### src/rtl/hd_program_loader_if.sv
// Control, hard-disk read and instruction-memory write signals of the program loader.
// The loader takes the slave modport; whoever drives the load takes the master modport.
interface hd_program_loader_if;
    logic        start;
    logic        abort;
    logic [9:0]  src_track;
    logic [3:0]  src_sector;
    logic [11:0] word_count;
    logic [11:0] dst_base;
    logic [31:0] hd_data;
    logic [9:0]  hd_track;
    logic [3:0]  hd_sector;
    logic        hd_read_en;
    logic        mi_we;
    logic [11:0] mi_addr;
    logic [31:0] mi_data;
    logic        busy;
    logic        done;
    logic [11:0] words_loaded;

    modport master (
        output start, abort, src_track, src_sector, word_count, dst_base, hd_data,
        input  hd_track, hd_sector, hd_read_en, mi_we, mi_addr, mi_data, busy, done,
               words_loaded
    );

    modport slave (
        input  start, abort, src_track, src_sector, word_count, dst_base, hd_data,
        output hd_track, hd_sector, hd_read_en, mi_we, mi_addr, mi_data, busy, done,
               words_loaded
    );
endinterface

### src/rtl/hd_program_loader.sv
// Copies word_count words from the hard disk into instruction memory, one word per
// READ/WRITE pair. Outputs are decoded from the registered state only, except that abort
// masks the write strobe in the same cycle and mi_data passes the disk word straight through.
module hd_program_loader (
    input  logic                  clock,
    input  logic                  reset,
    hd_program_loader_if.slave    bus
);
    typedef enum logic [1:0] {StIdle, StRead, StWrite, StDone} state_e;

    state_e      state_q;
    logic [9:0]  track_q;
    logic [3:0]  sector_q;
    logic [11:0] count_q;
    logic [11:0] base_q;
    // Completed-word count; it is also the index of the word currently in flight.
    logic [11:0] loaded_q;

    // Sequencer: latch the request, step through the words, return to idle.
    always_ff @(posedge clock) begin
        if (reset) begin
            state_q  <= StIdle;
            track_q  <= '0;
            sector_q <= '0;
            count_q  <= '0;
            base_q   <= '0;
            loaded_q <= '0;
        end else begin
            case (state_q)
                StIdle: begin
                    if (bus.start) begin
                        track_q  <= bus.src_track;
                        sector_q <= bus.src_sector;
                        count_q  <= bus.word_count;
                        base_q   <= bus.dst_base;
                        loaded_q <= '0;
                        state_q  <= (bus.word_count == 12'd0) ? StDone : StRead;
                    end
                end
                StRead: begin
                    state_q <= bus.abort ? StIdle : StWrite;
                end
                StWrite: begin
                    if (bus.abort) begin
                        state_q <= StIdle;
                    end else begin
                        loaded_q <= loaded_q + 12'd1;
                        // Track and sector form one linear disk address, so a plain
                        // increment gives both the sector wrap and the track wrap.
                        {track_q, sector_q} <= {track_q, sector_q} + 14'd1;
                        state_q <= (loaded_q + 12'd1 == count_q) ? StDone : StRead;
                    end
                end
                StDone: begin
                    state_q <= StIdle;
                end
                default: begin
                    state_q <= StIdle;
                end
            endcase
        end
    end

    // Port decode from the registered state; idle ports are held at zero.
    always_comb begin
        bus.hd_read_en   = 1'b0;
        bus.hd_track     = '0;
        bus.hd_sector    = '0;
        bus.mi_we        = 1'b0;
        bus.mi_addr      = '0;
        bus.mi_data      = '0;
        bus.busy         = 1'b0;
        bus.done         = 1'b0;
        bus.words_loaded = loaded_q;
        case (state_q)
            StRead: begin
                bus.busy       = 1'b1;
                bus.hd_read_en = 1'b1;
                bus.hd_track   = track_q;
                bus.hd_sector  = sector_q;
            end
            StWrite: begin
                bus.busy    = 1'b1;
                bus.mi_we   = ~bus.abort;
                bus.mi_addr = base_q + loaded_q;
                bus.mi_data = bus.hd_data;
            end
            StDone: begin
                bus.done = 1'b1;
            end
            default: begin
            end
        endcase
    end
endmodule
### src/flat_wrapper.sv
// flat-port wrapper written by rule: the top's interface ports become plain ports
module hd_program_loader_flat 
  (clock, reset, bus_start, bus_abort, bus_src_track, bus_src_sector, bus_word_count, bus_dst_base, bus_hd_data, bus_hd_track, bus_hd_sector, bus_hd_read_en, bus_mi_we, bus_mi_addr, bus_mi_data, bus_busy, bus_done, bus_words_loaded);
  hd_program_loader_if bus_i ();
  input  logic clock;
  input  logic reset;
  input wire logic [$bits(bus_i.start)-1:0] bus_start;
  input wire logic [$bits(bus_i.abort)-1:0] bus_abort;
  input wire logic [$bits(bus_i.src_track)-1:0] bus_src_track;
  input wire logic [$bits(bus_i.src_sector)-1:0] bus_src_sector;
  input wire logic [$bits(bus_i.word_count)-1:0] bus_word_count;
  input wire logic [$bits(bus_i.dst_base)-1:0] bus_dst_base;
  input wire logic [$bits(bus_i.hd_data)-1:0] bus_hd_data;
  output wire logic [$bits(bus_i.hd_track)-1:0] bus_hd_track;
  output wire logic [$bits(bus_i.hd_sector)-1:0] bus_hd_sector;
  output wire logic [$bits(bus_i.hd_read_en)-1:0] bus_hd_read_en;
  output wire logic [$bits(bus_i.mi_we)-1:0] bus_mi_we;
  output wire logic [$bits(bus_i.mi_addr)-1:0] bus_mi_addr;
  output wire logic [$bits(bus_i.mi_data)-1:0] bus_mi_data;
  output wire logic [$bits(bus_i.busy)-1:0] bus_busy;
  output wire logic [$bits(bus_i.done)-1:0] bus_done;
  output wire logic [$bits(bus_i.words_loaded)-1:0] bus_words_loaded;
  assign bus_i.start = bus_start;
  assign bus_i.abort = bus_abort;
  assign bus_i.src_track = bus_src_track;
  assign bus_i.src_sector = bus_src_sector;
  assign bus_i.word_count = bus_word_count;
  assign bus_i.dst_base = bus_dst_base;
  assign bus_i.hd_data = bus_hd_data;
  assign bus_hd_track = bus_i.hd_track;
  assign bus_hd_sector = bus_i.hd_sector;
  assign bus_hd_read_en = bus_i.hd_read_en;
  assign bus_mi_we = bus_i.mi_we;
  assign bus_mi_addr = bus_i.mi_addr;
  assign bus_mi_data = bus_i.mi_data;
  assign bus_busy = bus_i.busy;
  assign bus_done = bus_i.done;
  assign bus_words_loaded = bus_i.words_loaded;
  hd_program_loader u_core (.clock(clock), .reset(reset), .bus(bus_i));
endmodule
### config.mk
export PLATFORM = asap7
export DESIGN_NAME = hd_program_loader_flat
export DESIGN_NICKNAME = d
export VERILOG_FILES = /design/src/rtl/hd_program_loader_if.sv /design/src/rtl/hd_program_loader.sv /design/src/flat_wrapper.sv
export SDC_FILE = /design/constraint.sdc
export NUM_CORES = 1
export LEC_CHECK = 0
export ABC_CLOCK_PERIOD_IN_PS = 520
export BUFFER_PORTS_ARGS = -buffer_cell BUFx2_ASAP7_75t_R
export CORE_ASPECT_RATIO = 1.75
export CORE_UTILIZATION = 48
export CORNER = WC
export DETAILED_ROUTE_END_ITERATION = 8
export HOLD_SLACK_MARGIN = 12.0
export PLACE_DENSITY = 0.85
export SLEW_MARGIN = 20
export SYNTH_ARGS = -nofsm -noshare
export SYNTH_HDL_FRONTEND = slang
export SYNTH_SLANG_ARGS = --single-unit
### constraint.sdc
# times in ps, capacitances in fF
create_clock -name clock -period 520 [get_ports clock]
set_clock_uncertainty 15 [all_clocks]
set_input_delay 26 -clock clock [delete_from_list [all_inputs] [get_ports clock]]
set_output_delay 26 -clock clock [all_outputs]
set_load 1 [all_outputs]
==> metrics.md, run 1 <==
| Metric | Value |
|---|---|
| Data required, critical path | `479 ps` |
| Reg power frac | `45.2%` |
| Seq cells post-synth | `52` |
| Row count | `53` |
| Initial Utilization | `49.5%` |
| Die H | `16.6 um` |
| CP Cell Sequence | `AO22x2, OAI22x1, FAx1, MAJx2, OA221x2, OA222x2, OA21x2, XNOR2x2, AND2x2, BUFx3` |
| Minimum clock period | `632 ps` |
| Worst slack, placed | `-12.1 ps` |
| Syn_nets | `579` |
| Crit path max-delay family | `compound AO/OA/AOI/OAI gates` |
| Dominant cells by area after synthesis | `DFFHQNx1, AND3x1, BUFx2` |
| Worst setup EP type | `primary output` |
| Prevailing post-synth register cell | `DFFHQNx1` |
| DRC viols | `0` |
| Final GP Congestion | `0.554` |
| Iter 0 DRT Violations | `152` |
| M4 WL | `116 um` |
| H-tree lvl count | `2` |
| Fin crit share | `122%` |
| Run status | `finished, violations left` |
| Area Growth Syn to Fin | `33.8%` |
| Final Hold Viols | `0` |
| Commonest cells after routing, fill and taps aside | `BUFx2, AND3x1, DFFHQNx1` |
| Ys async rst share | `0%` |
| DR WL M3 | `851 um` |
| TritonCTS Buffers | `5` |
| Core area | `119 sq um` |
| Failing checks | `setup timing` |
| Synth unique cells | `41` |
| Fill cells | `665` |
| Share of cells above drive strength 1 | `58.3%` |
| Reg2Reg Setup Slack | `-41 ps` |
| Overall Power | `0.234 mW` |
| Die area | `173 sq um` |
| Max Slew Vio Count | `0` |
| Worst path slowest cell | `DFFHQNx1` |
| Post-synthesis cell area | `58.9 sq um` |
| Slowest stage delay, CP | `99 ps` |
| First-pass GRT wire length | `2.34 mm` |
| Synthesis warning total | `1` |
| Tot GR Track Use | `10.4%` |
| Vias in the first global route | `5118` |
| Register area share after synthesis | `25.8%` |
| Share of the synthesized area in the top cell type | `25.8%` |
| Total number of vias | `5374` |
| Avg Cell Area, Syn | `0.117 sq um` |
| Total gr overflow | `0` |
| # IOs | `148` |
| Clk sink count | `52` |
| Routed WL per cell | `1.85 um` |
| WS Path Type | `reg2out` |
| I/O Buffers | `147` |
| FF+latch area | `15.2 sq um` |
| Final Setup Violations | `9` |
| NumNets Final | `797` |
| Post-route M2 wirelength | `459 um` |
| Cells after Synth | `503` |
| Die W | `10.4 um` |
| Commonest non-fill, non-tap cell in the layout | `BUFx2` |
| Deepest clock path buffer count | `2` |
| Multi-input gate area | `36.5 sq um` |
| Leading area contributor after synthesis | `DFFHQNx1` |
| Reg clk slew, reported paths | `47 ps` |
| Placed cell areas | `70.7 sq um` |
| Antenna viol nets, final | `0` |
| P_sw | `0.0627 mW` |
| Hold crit path type | `in2reg` |
| Cell area after layout | `78.7 sq um` |
| Slew @ Worst Pin | `197 ps` |
| FMAX | `1580 MHz` |
| Largest net degree at the start of global routing | `50` |
| Worst vdd ir | `1.41 mV` |
| Worst Path Max Fanout | `4` |
| P_leak | `1090 nW` |
| CTS tree | `done` |
| Comb power frac | `26.2%` |
| Clock power frac | `28.7%` |
| Worst slew margin | `38.5%` |
| Max-cap viol count | `0` |
| PnR worst setup slack | `-112 ps` |
| Via/cell ratio | `6.49` |
| Root Buffer | `BUFx4` |
| Detailed-placement wirelength estimate | `1.19 mm` |
| Later-pin clock latency in the skew report | `88 ps` |
| RSZ-0062 raised after global routing | `true` |
| Drt pass-1 iters | `3` |
| DRT Wirelength | `1.53 mm` |
| Worst EP arrival | `591 ps` |
| Power per cell area | `2970 mW/mm^2` |
| Switch share | `26.8%` |
| Critical path buffers and inverters | `1` |
| Startpoint Class | `flop` |
| Int Power | `0.170 mW` |
| N_diodes | `0` |
-- repair_timing --
item / in CTS / in global routing
endpoints found under the setup margin: 11 / 10
setup buffers: 10 / 3
pin swaps: 10 / 6
resized for setup: 13 / 5
hold buffers: 78 / 0
hold endpoints to repair: 45 / 0
-- path summary, 6_finish.rpt --
kind                                    from                  to  cells after the start
setup reg to reg  u_core.bus.words_loaded[3]   u_core.state_q[1]                      9
hold / removal             bus_src_sector[0]  u_core.sector_q[0]                      5
hold reg to reg            u_core.track_q[7]   u_core.track_q[7]                      2
setup / recovery  u_core.bus.words_loaded[1]     bus_mi_addr[10]                     10
-- final cells by class --
class	instances	area share [%]
flip-flops and latches	52	19.3
clock buffers	7	1.46
inverters	39	2.22
repair buffers	282	26.7
well taps	106	3.93
clock inverters	1	0.0926
multi-input cells	341	46.3
-- worst register-to-register path: cells and delay by family, from the launching register on --
kind                      cells  stage delay [ps]
and+or+nand+nor               4              251
AOI/OAI and AO/OA             1               32
buffers and inverters         3              106
xor gates and xnor gates      1               47
DFF                           1               91
-- kinds of logic after synthesis --
family | share of synthesized area, %
compound gates | 24.4
fa+ha+maj | 1.59
buf+inv | 12.3
simple gates | 26.7
xor+xnor | 9.26
flops | 25.8
-- power by group through the flow --
| stage | combinational, mW | clock (mW) | sequential, mW |
|---|---|---|---|
| CTS | 0.0608 | 0.0672 | 0.106 |
| detailed placement | 0.0524 | 0 | 0.109 |
| global placement | 0.0518 | 0 | 0.109 |
| finish | 0.0612 | 0.0671 | 0.106 |
| global route | 0.0637 | 0.0694 | 0.106 |
| floorplan | 0.0421 | 0 | 0.109 |
-- stage by stage --
step	util [%]	setup TNS (ps)	instances	hold WS [ps]
after floorplan	-	-60.6	503	40.7
after global placement	59.4	-7.78	731	66.9
after detailed placement	59.4	-20.5	731	67.1
after CTS	66.0	-508	826	13.4
after global routing	66.2	-631	828	14.1
final	66.2	-530	828	15.0
-- synth_stat cells, types with 2 or more instances --
library cell,n
BUFx3,3
INVx1,39
BUFx2,63
AOI21x1,11
OAI21x1,8
NOR2x1,10
OR3x1,20
OR2x2,8
BUFx4f,2
OR4x1,6
XOR2x2,12
OA21x2,17
DFFHQNx1,52
OA22x2,2
OR5x1,4
AO21x1,35
OR4x2,3
OA211x2,28
AO22x1,8
AO21x2,2
FAx1,2
OA31x2,3
NAND2x1,46
AO32x1,9
XNOR2x2,22
AND2x2,16
AND5x1,3
AND3x1,53
MAJx2,4
-- layer usage --
| metal | GRT usage [%] | vias up |
|---|---|---|
| M6 | 0 | 0 |
| M4 | 2.27 | 123 |
| M3 | 24.4 | 335 |
| M1 | - | 2144 |
| M7 | 0 | - |
| M5 | 5.15 | 2 |
| M2 | 18.2 | 2770 |
-- sequential cells by signal, indices dropped and copies added (netlist names) --
name / count
u_core.state_q: 2
u_core.bus.words_loaded: 12
u_core.count_q: 12
u_core.base_q: 12
u_core.track_q: 10
u_core.sector_q: 4
Note: power is estimated with default switching activity, not from simulation.
==> inputs of run 2 (changes only) <==
--- a/config.mk
+++ b/config.mk
@@ -5,12 +5,13 @@
 export SDC_FILE = /design/constraint.sdc
 export NUM_CORES = 1
 export LEC_CHECK = 0
-export ABC_CLOCK_PERIOD_IN_PS = 520
+export ABC_CLOCK_PERIOD_IN_PS = 580
 export BUFFER_PORTS_ARGS = -buffer_cell BUFx2_ASAP7_75t_R
 export CORE_ASPECT_RATIO = 1.75
 export CORE_UTILIZATION = 48
 export CORNER = WC
 export DETAILED_ROUTE_END_ITERATION = 8
+export GPL_ROUTABILITY_DRIVEN = 1
 export HOLD_SLACK_MARGIN = 12.0
 export PLACE_DENSITY = 0.85
 export SLEW_MARGIN = 20
==> constraint.sdc (replaced) <==
# times in ps, capacitances in fF
create_clock -name clock -period 580 [get_ports clock]
set_clock_uncertainty 15 [all_clocks]
set_input_delay 29 -clock clock [delete_from_list [all_inputs] [get_ports clock]]
set_output_delay 29 -clock clock [all_outputs]
set_load 1 [all_outputs]
==> metrics.md, run 2 (same netlist as run 1, synthesis figures left out) <==
| Metric | Value |
|---|---|
| Run status | `finished, violations left` |
| Failing checks | `setup timing` |
| FMAX | `1590 MHz` |
| Max Slew Vio Count | `0 (unchanged)` |
| Deepest clock path buffer count | `2 (unchanged)` |
| Via/cell ratio | `6.54 (+0.72%)` |
| Commonest non-fill, non-tap cell in the layout | `BUFx2` |
| RSZ-0062 raised after global routing | `true` |
| Die H | `16.6 um (unchanged)` |
| Worst R2R Start | `u_core.bus.words_loaded[1]` |
| Worst setup EP type | `primary output` |
| Total number of vias | `5236 (-2.6%)` |
| Share of cells above drive strength 1 | `56.5% (-1.8 points)` |
| CP Cell Sequence | `AO22x2, OAI22x1, FAx1, MAJx2, OA221x2, OA222x2, OA21x2, XNOR2x2, AND2x2, BUFx3` |
| TritonCTS Buffers | `5 (unchanged)` |
| Int Power | `0.142 mW (-17%)` |
| Reg clk slew, reported paths | `48 ps (about the same)` |
| Later-pin clock latency in the skew report | `87 ps (about the same)` |
| Worst-case reg-to-reg path depth | `7 (-2)` |
| Final Hold Slack | `13.9 ps (-1.10 ps)` |
| Worst Path Max Fanout | `2 (-2)` |
| Largest net degree at the start of global routing | `50 (unchanged)` |
| P_sw | `0.0560 mW (-11%)` |
| WS Path Type | `reg2out` |
| Vias in the first global route | `4981 (-2.7%)` |
| DRT Wirelength | `1.45 mm (-5.2%)` |
| Hold crit path type | `in2reg` |
| Core area | `119 sq um (unchanged)` |
| Slew @ Worst Pin | `211 ps (+14.2 ps)` |
| P_leak | `1030 nW (-5.8%)` |
| Fin crit share | `109%` |
| Initial Utilization | `49.5% (unchanged)` |
| Detailed-placement wirelength estimate | `1.11 mm (-7.1%)` |
| Final GP Congestion | `0.544 (-1.9%)` |
| Die W | `10.4 um (unchanged)` |
| Startpoint Class | `flop` |
| Slowest stage delay, CP | `98 ps (-2 ps)` |
| Cell area after layout | `76.2 sq um (-3.2%)` |
| Worst slew margin | `34.0% (-4.4 points)` |
| Commonest cells after routing, fill and taps aside | `BUFx2, AND3x1, DFFHQNx1` |
| Root Buffer | `BUFx4` |
| Clock power frac | `25.0% (-3.7 points)` |
| Row count | `53 (unchanged)` |
| RR Endpoint | `u_core.state_q[1]` |
| Die area | `173 sq um (unchanged)` |
| Drt pass-1 iters | `4 (+1)` |
| H-tree lvl count | `2 (unchanged)` |
| Power per cell area | `2610 mW/mm^2 (-12%)` |
| CP endpoint | `bus_mi_addr[10]` |
| DR WL M3 | `787 um (-7.5%)` |
| First-pass GRT wire length | `2.29 mm (-2.5%)` |
| NumNets Final | `770 (-3.4%)` |
| Comb power frac | `27.1% (+0.9 points)` |
| Data required, critical path | `536 ps (+57 ps)` |
| Final Setup Violations | `2 (-7)` |
| Worst EP arrival | `586 ps (-5 ps)` |
| # IOs | `148 (unchanged)` |
| I/O Buffers | `147 (unchanged)` |
| M4 WL | `121 um (+4.3%)` |
| Total gr overflow | `0 (unchanged)` |
| Routed WL per cell | `1.81 um (-2.0%)` |
| CP Launch Point | `u_core.bus.words_loaded[2]` |
| Placed cell areas | `68.8 sq um (-2.7%)` |
| Overall Power | `0.199 mW (-15%)` |
| Area Growth Syn to Fin | `29.5%` |
| Reg power frac | `47.8% (+2.6 points)` |
| N_diodes | `0 (unchanged)` |
| Tot GR Track Use | `10.0% (-0.40 points)` |
| Clk sink count | `52 (unchanged)` |
| Iter 0 DRT Violations | `96 (-37%)` |
| PnR worst setup slack | `-50.3 ps (+62.0 ps)` |
| Worst vdd ir | `1.31 mV (-7.1%)` |
| Antenna viol nets, final | `0 (unchanged)` |
| CTS tree | `done` |
| Post-route M2 wirelength | `446 um (-2.8%)` |
| Worst path slowest cell | `DFFHQNx1` |
| Final Hold Viols | `0 (unchanged)` |
| Minimum clock period | `630 ps` |
| Max-cap viol count | `0 (unchanged)` |
| DRC viols | `0 (unchanged)` |
| Reg2Reg Setup Slack | `24 ps (+65 ps)` |
| Switch share | `28.2% (+1.4 points)` |
## run 2: area by class of cell
type / count / area, sq um
clock inverters: 1 / 0.117
multi-input cells: 341 / 36.5
inverters: 39 / 1.72
fillers: 625 / 42.8
well taps: 106 / 3.09
clock buffers: 7 / 0.831
flip-flops and latches: 52 / 15.2
repair buffers: 255 / 18.8
## run 2: stage by stage
stage               utilization, %  setup WS, ps  TNS (ps)  std cells
floorplan                        -          9.81         0        503
global placement              57.8          24.2         0        706
detailed placement            57.8          15.9         0        706
CTS                           63.5         -54.7     -97.7        794
global route                  64.1         -65.2      -118        801
finish                        64.1         -50.3     -89.0        801
## run 2: what timing repair did
action,CTS,global route
hold endpoints to repair,45,2
setup endpoints to repair,2,9
gates resized for setup,3,5
setup buffers,5,5
hold buffers,75,2
pin swaps,8,3
## run 2: worst max-delay path: cells and delay by family (launching register included)
family          cells  cell delay, ps
fa+ha+maj           2              93
compound gates      5             215
buf+inv             1              27
flops               1              98
simple gates        1              29
xor+xnor            1              39
## run 2: worst min-delay path by stage
stage	from	to	slack, ps	cells after the start
after floorplan	reset	u_core.track_q[3]	44	2
after global placement	bus_dst_base[0]	u_core.base_q[0]	70	2
after detailed placement	bus_dst_base[8]	u_core.base_q[8]	70	2
after CTS	bus_src_track[1]	u_core.track_q[1]	12	4
after global routing	bus_src_track[2]	u_core.track_q[2]	14	5
final	bus_abort	u_core.state_q[1]	14	5
## run 2: power by group through the flow
stage	registers [mW]	clock network, mW	logic, mW
detailed placement	0.0985	0	0.0459
finish	0.0950	0.0498	0.0539
floorplan	0.0981	0	0.0378
CTS	0.0950	0.0495	0.0531
global placement	0.0984	0	0.0453
global route	0.0953	0.0518	0.0564
## run 2: layer usage
metal / global-route usage, % / up-vias
M1: - / 2090
M2: 18.3 / 2678
M3: 22.9 / 361
M4: 2.38 / 105
M5: 4.44 / 2
M6: 0 / 0
M7: 0 / -
==> inputs of run 3 (changes only) <==
--- a/config.mk
+++ b/config.mk
@@ -14,6 +14,7 @@
 export GPL_ROUTABILITY_DRIVEN = 1
 export HOLD_SLACK_MARGIN = 12.0
 export PLACE_DENSITY = 0.85
+export SKIP_CTS_REPAIR_TIMING = 1
 export SLEW_MARGIN = 20
 export SYNTH_ARGS = -nofsm -noshare
 export SYNTH_HDL_FRONTEND = slang
==> metrics.md, run 3 (same netlist as run 1, synthesis figures left out) <==
| Metric | Value |
|---|---|
| Startpoint Class | `flop` |
| Tot GR Track Use | `9.55% (-0.45 points)` |
| Drt pass-1 iters | `4 (unchanged)` |
| Row count | `53 (unchanged)` |
| Slew @ Worst Pin | `212 ps (+0.915 ps)` |
| Reg clk slew, reported paths | `48 ps (about the same)` |
| Deepest clock path buffer count | `2 (unchanged)` |
| Multi-input gate area | `36.5 sq um (unchanged)` |
| Core Util, Final | `63.7% (-0.36 points)` |
| Worst Path Max Fanout | `4 (+2)` |
| Finished Layout Cells | `796 (-0.62%)` |
| Die area | `173 sq um (unchanged)` |
| Largest net degree at the start of global routing | `50 (unchanged)` |
| Via/cell ratio | `6.49 (-0.74%)` |
| Total gr overflow | `0 (unchanged)` |
| Minimum clock period | `646 ps (+15.6 ps)` |
| NumNets Final | `765 (-0.65%)` |
| PnR worst setup slack | `-65.9 ps (-15.6 ps)` |
| I/O Buffers | `147 (unchanged)` |
| Share of cells above drive strength 1 | `56.2% (-0.31 points)` |
| Fin crit share | `111% (+2.7 points)` |
| Run status | `finished, violations left` |
| Commonest cells after routing, fill and taps aside | `BUFx2, AND3x1, DFFHQNx1` |
| Data required, critical path | `536 ps (about the same)` |
| Vias in the first global route | `4669 (-6.3%)` |
| Overall Power | `0.198 mW (-0.30%)` |
| DP Cell Count | `706 (unchanged)` |
| Root Buffer | `BUFx4` |
| Initial Utilization | `49.5% (unchanged)` |
| Antenna viol nets, final | `0 (unchanged)` |
| Worst vdd ir | `1.31 mV (-0.41%)` |
| Failing checks | `setup timing` |
| Hold Startpoint | `bus_src_track[6]` |
| DRC viols | `0 (unchanged)` |
| Later-pin clock latency in the skew report | `88 ps (about the same)` |
| Core area | `119 sq um (unchanged)` |
| Die W | `10.4 um (unchanged)` |
| Clk sink count | `52 (unchanged)` |
| Routed WL per cell | `1.82 um (+0.21%)` |
| Final GP Congestion | `0.544 (unchanged)` |
| Worst slew margin | `33.7% (-0.29 points)` |
| Fill cells | `639 (+2.2%)` |
| Max-cap viol count | `0 (unchanged)` |
| Iter 0 DRT Violations | `75 (-22%)` |
| H-tree lvl count | `2 (unchanged)` |
| N_diodes | `0 (unchanged)` |
| Final Hold Viols | `0 (unchanged)` |
| Power per cell area | `2610 mW/mm^2 (+0.26%)` |
| # IOs | `148 (unchanged)` |
| Final Setup Violations | `2 (unchanged)` |
| CP Launch Point | `u_core.base_q[1]` |
| Hold crit path type | `in2reg` |
| Final Hold Slack | `10.2 ps (-3.72 ps)` |
| Commonest non-fill, non-tap cell in the layout | `BUFx2` |
| First-pass GRT wire length | `2.17 mm (-5.0%)` |
| CTS tree | `done` |
| P_leak | `1020 nW (-0.74%)` |
| RSZ-0062 raised after global routing | `true` |
| Die H | `16.6 um (unchanged)` |
| Detailed-placement wirelength estimate | `1.11 mm (unchanged)` |
| Total number of vias | `5165 (-1.4%)` |
| DRT Wirelength | `1.45 mm (-0.41%)` |
| FMAX | `1550 MHz (-2.4%)` |
| Worst EP arrival | `602 ps (+16 ps)` |
| TritonCTS Buffers | `5 (unchanged)` |
| Max Slew Vio Count | `0 (unchanged)` |
| Worst setup EP type | `primary output` |
| FF+latch area | `15.2 sq um (unchanged)` |
| WS Path Type | `reg2out` |
| Worst R2R Start | `u_core.bus.words_loaded[1]` |
| Area Growth Syn to Fin | `28.8%` |
-- run 3: per-stage QoR --
step / setup TNS (ps) / setup slack [ps] / instance area (sq um)
5_1_grt: -146 / -79.9 / 75.8
3_5_place_dp: 0 / 15.9 / 68.8
3_3_place_gp: 0 / 24.2 / 68.8
4_1_cts: -136 / -89.9 / 69.7
2_1_floorplan: 0 / 9.81 / 58.9
6_report: -119 / -65.9 / 75.8
-- run 3: power breakdown --
group / switching [mW] / total (mW) / internal (mW)
combinational: 0.0222 / 0.0535 / 0.0305
sequential: 0.00541 / 0.0950 / 0.0895
clock: 0.0282 / 0.0496 / 0.0214
-- run 3: layout make-up --
class                   count  area share, %
flip-flops and latches     52           20.1
repair buffers            250           24.2
multi-input cells         341           48.1
clock buffers               7           1.10
inverters                  39           2.27
well taps                 106           4.08
clock inverters             1          0.154
-- run 3: worst max-delay path: stages, from the launching register on --
cell,delay [ps]
DFFHQNx1,100
AO22x2,55
OAI22x1,31
FAx1,43
MAJx2,56
OA221x2,52
OA222x2,46
OA21x2,38
XNOR2x2,39
AND2x2,29
BUFx3,27
-- run 3: layer usage --
metal	up-vias	wire length (um)	track usage, %
M1	2080	-	-
M2	2636	455	17.6
M3	344	784	21.4
M4	105	109	2.45
M5	0	95	4.56
M6	0	0	0
M7	-	0	0
-- run 3: worst paths after layout --
kind / end / slack, ps / cells past startpoint
max reg2reg: u_core.state_q[1] / 24 / 7
min reg2reg: u_core.track_q[7] / 95 / 2
min: u_core.track_q[6] / 10 / 5
max: bus_mi_addr[10] / -66 / 10
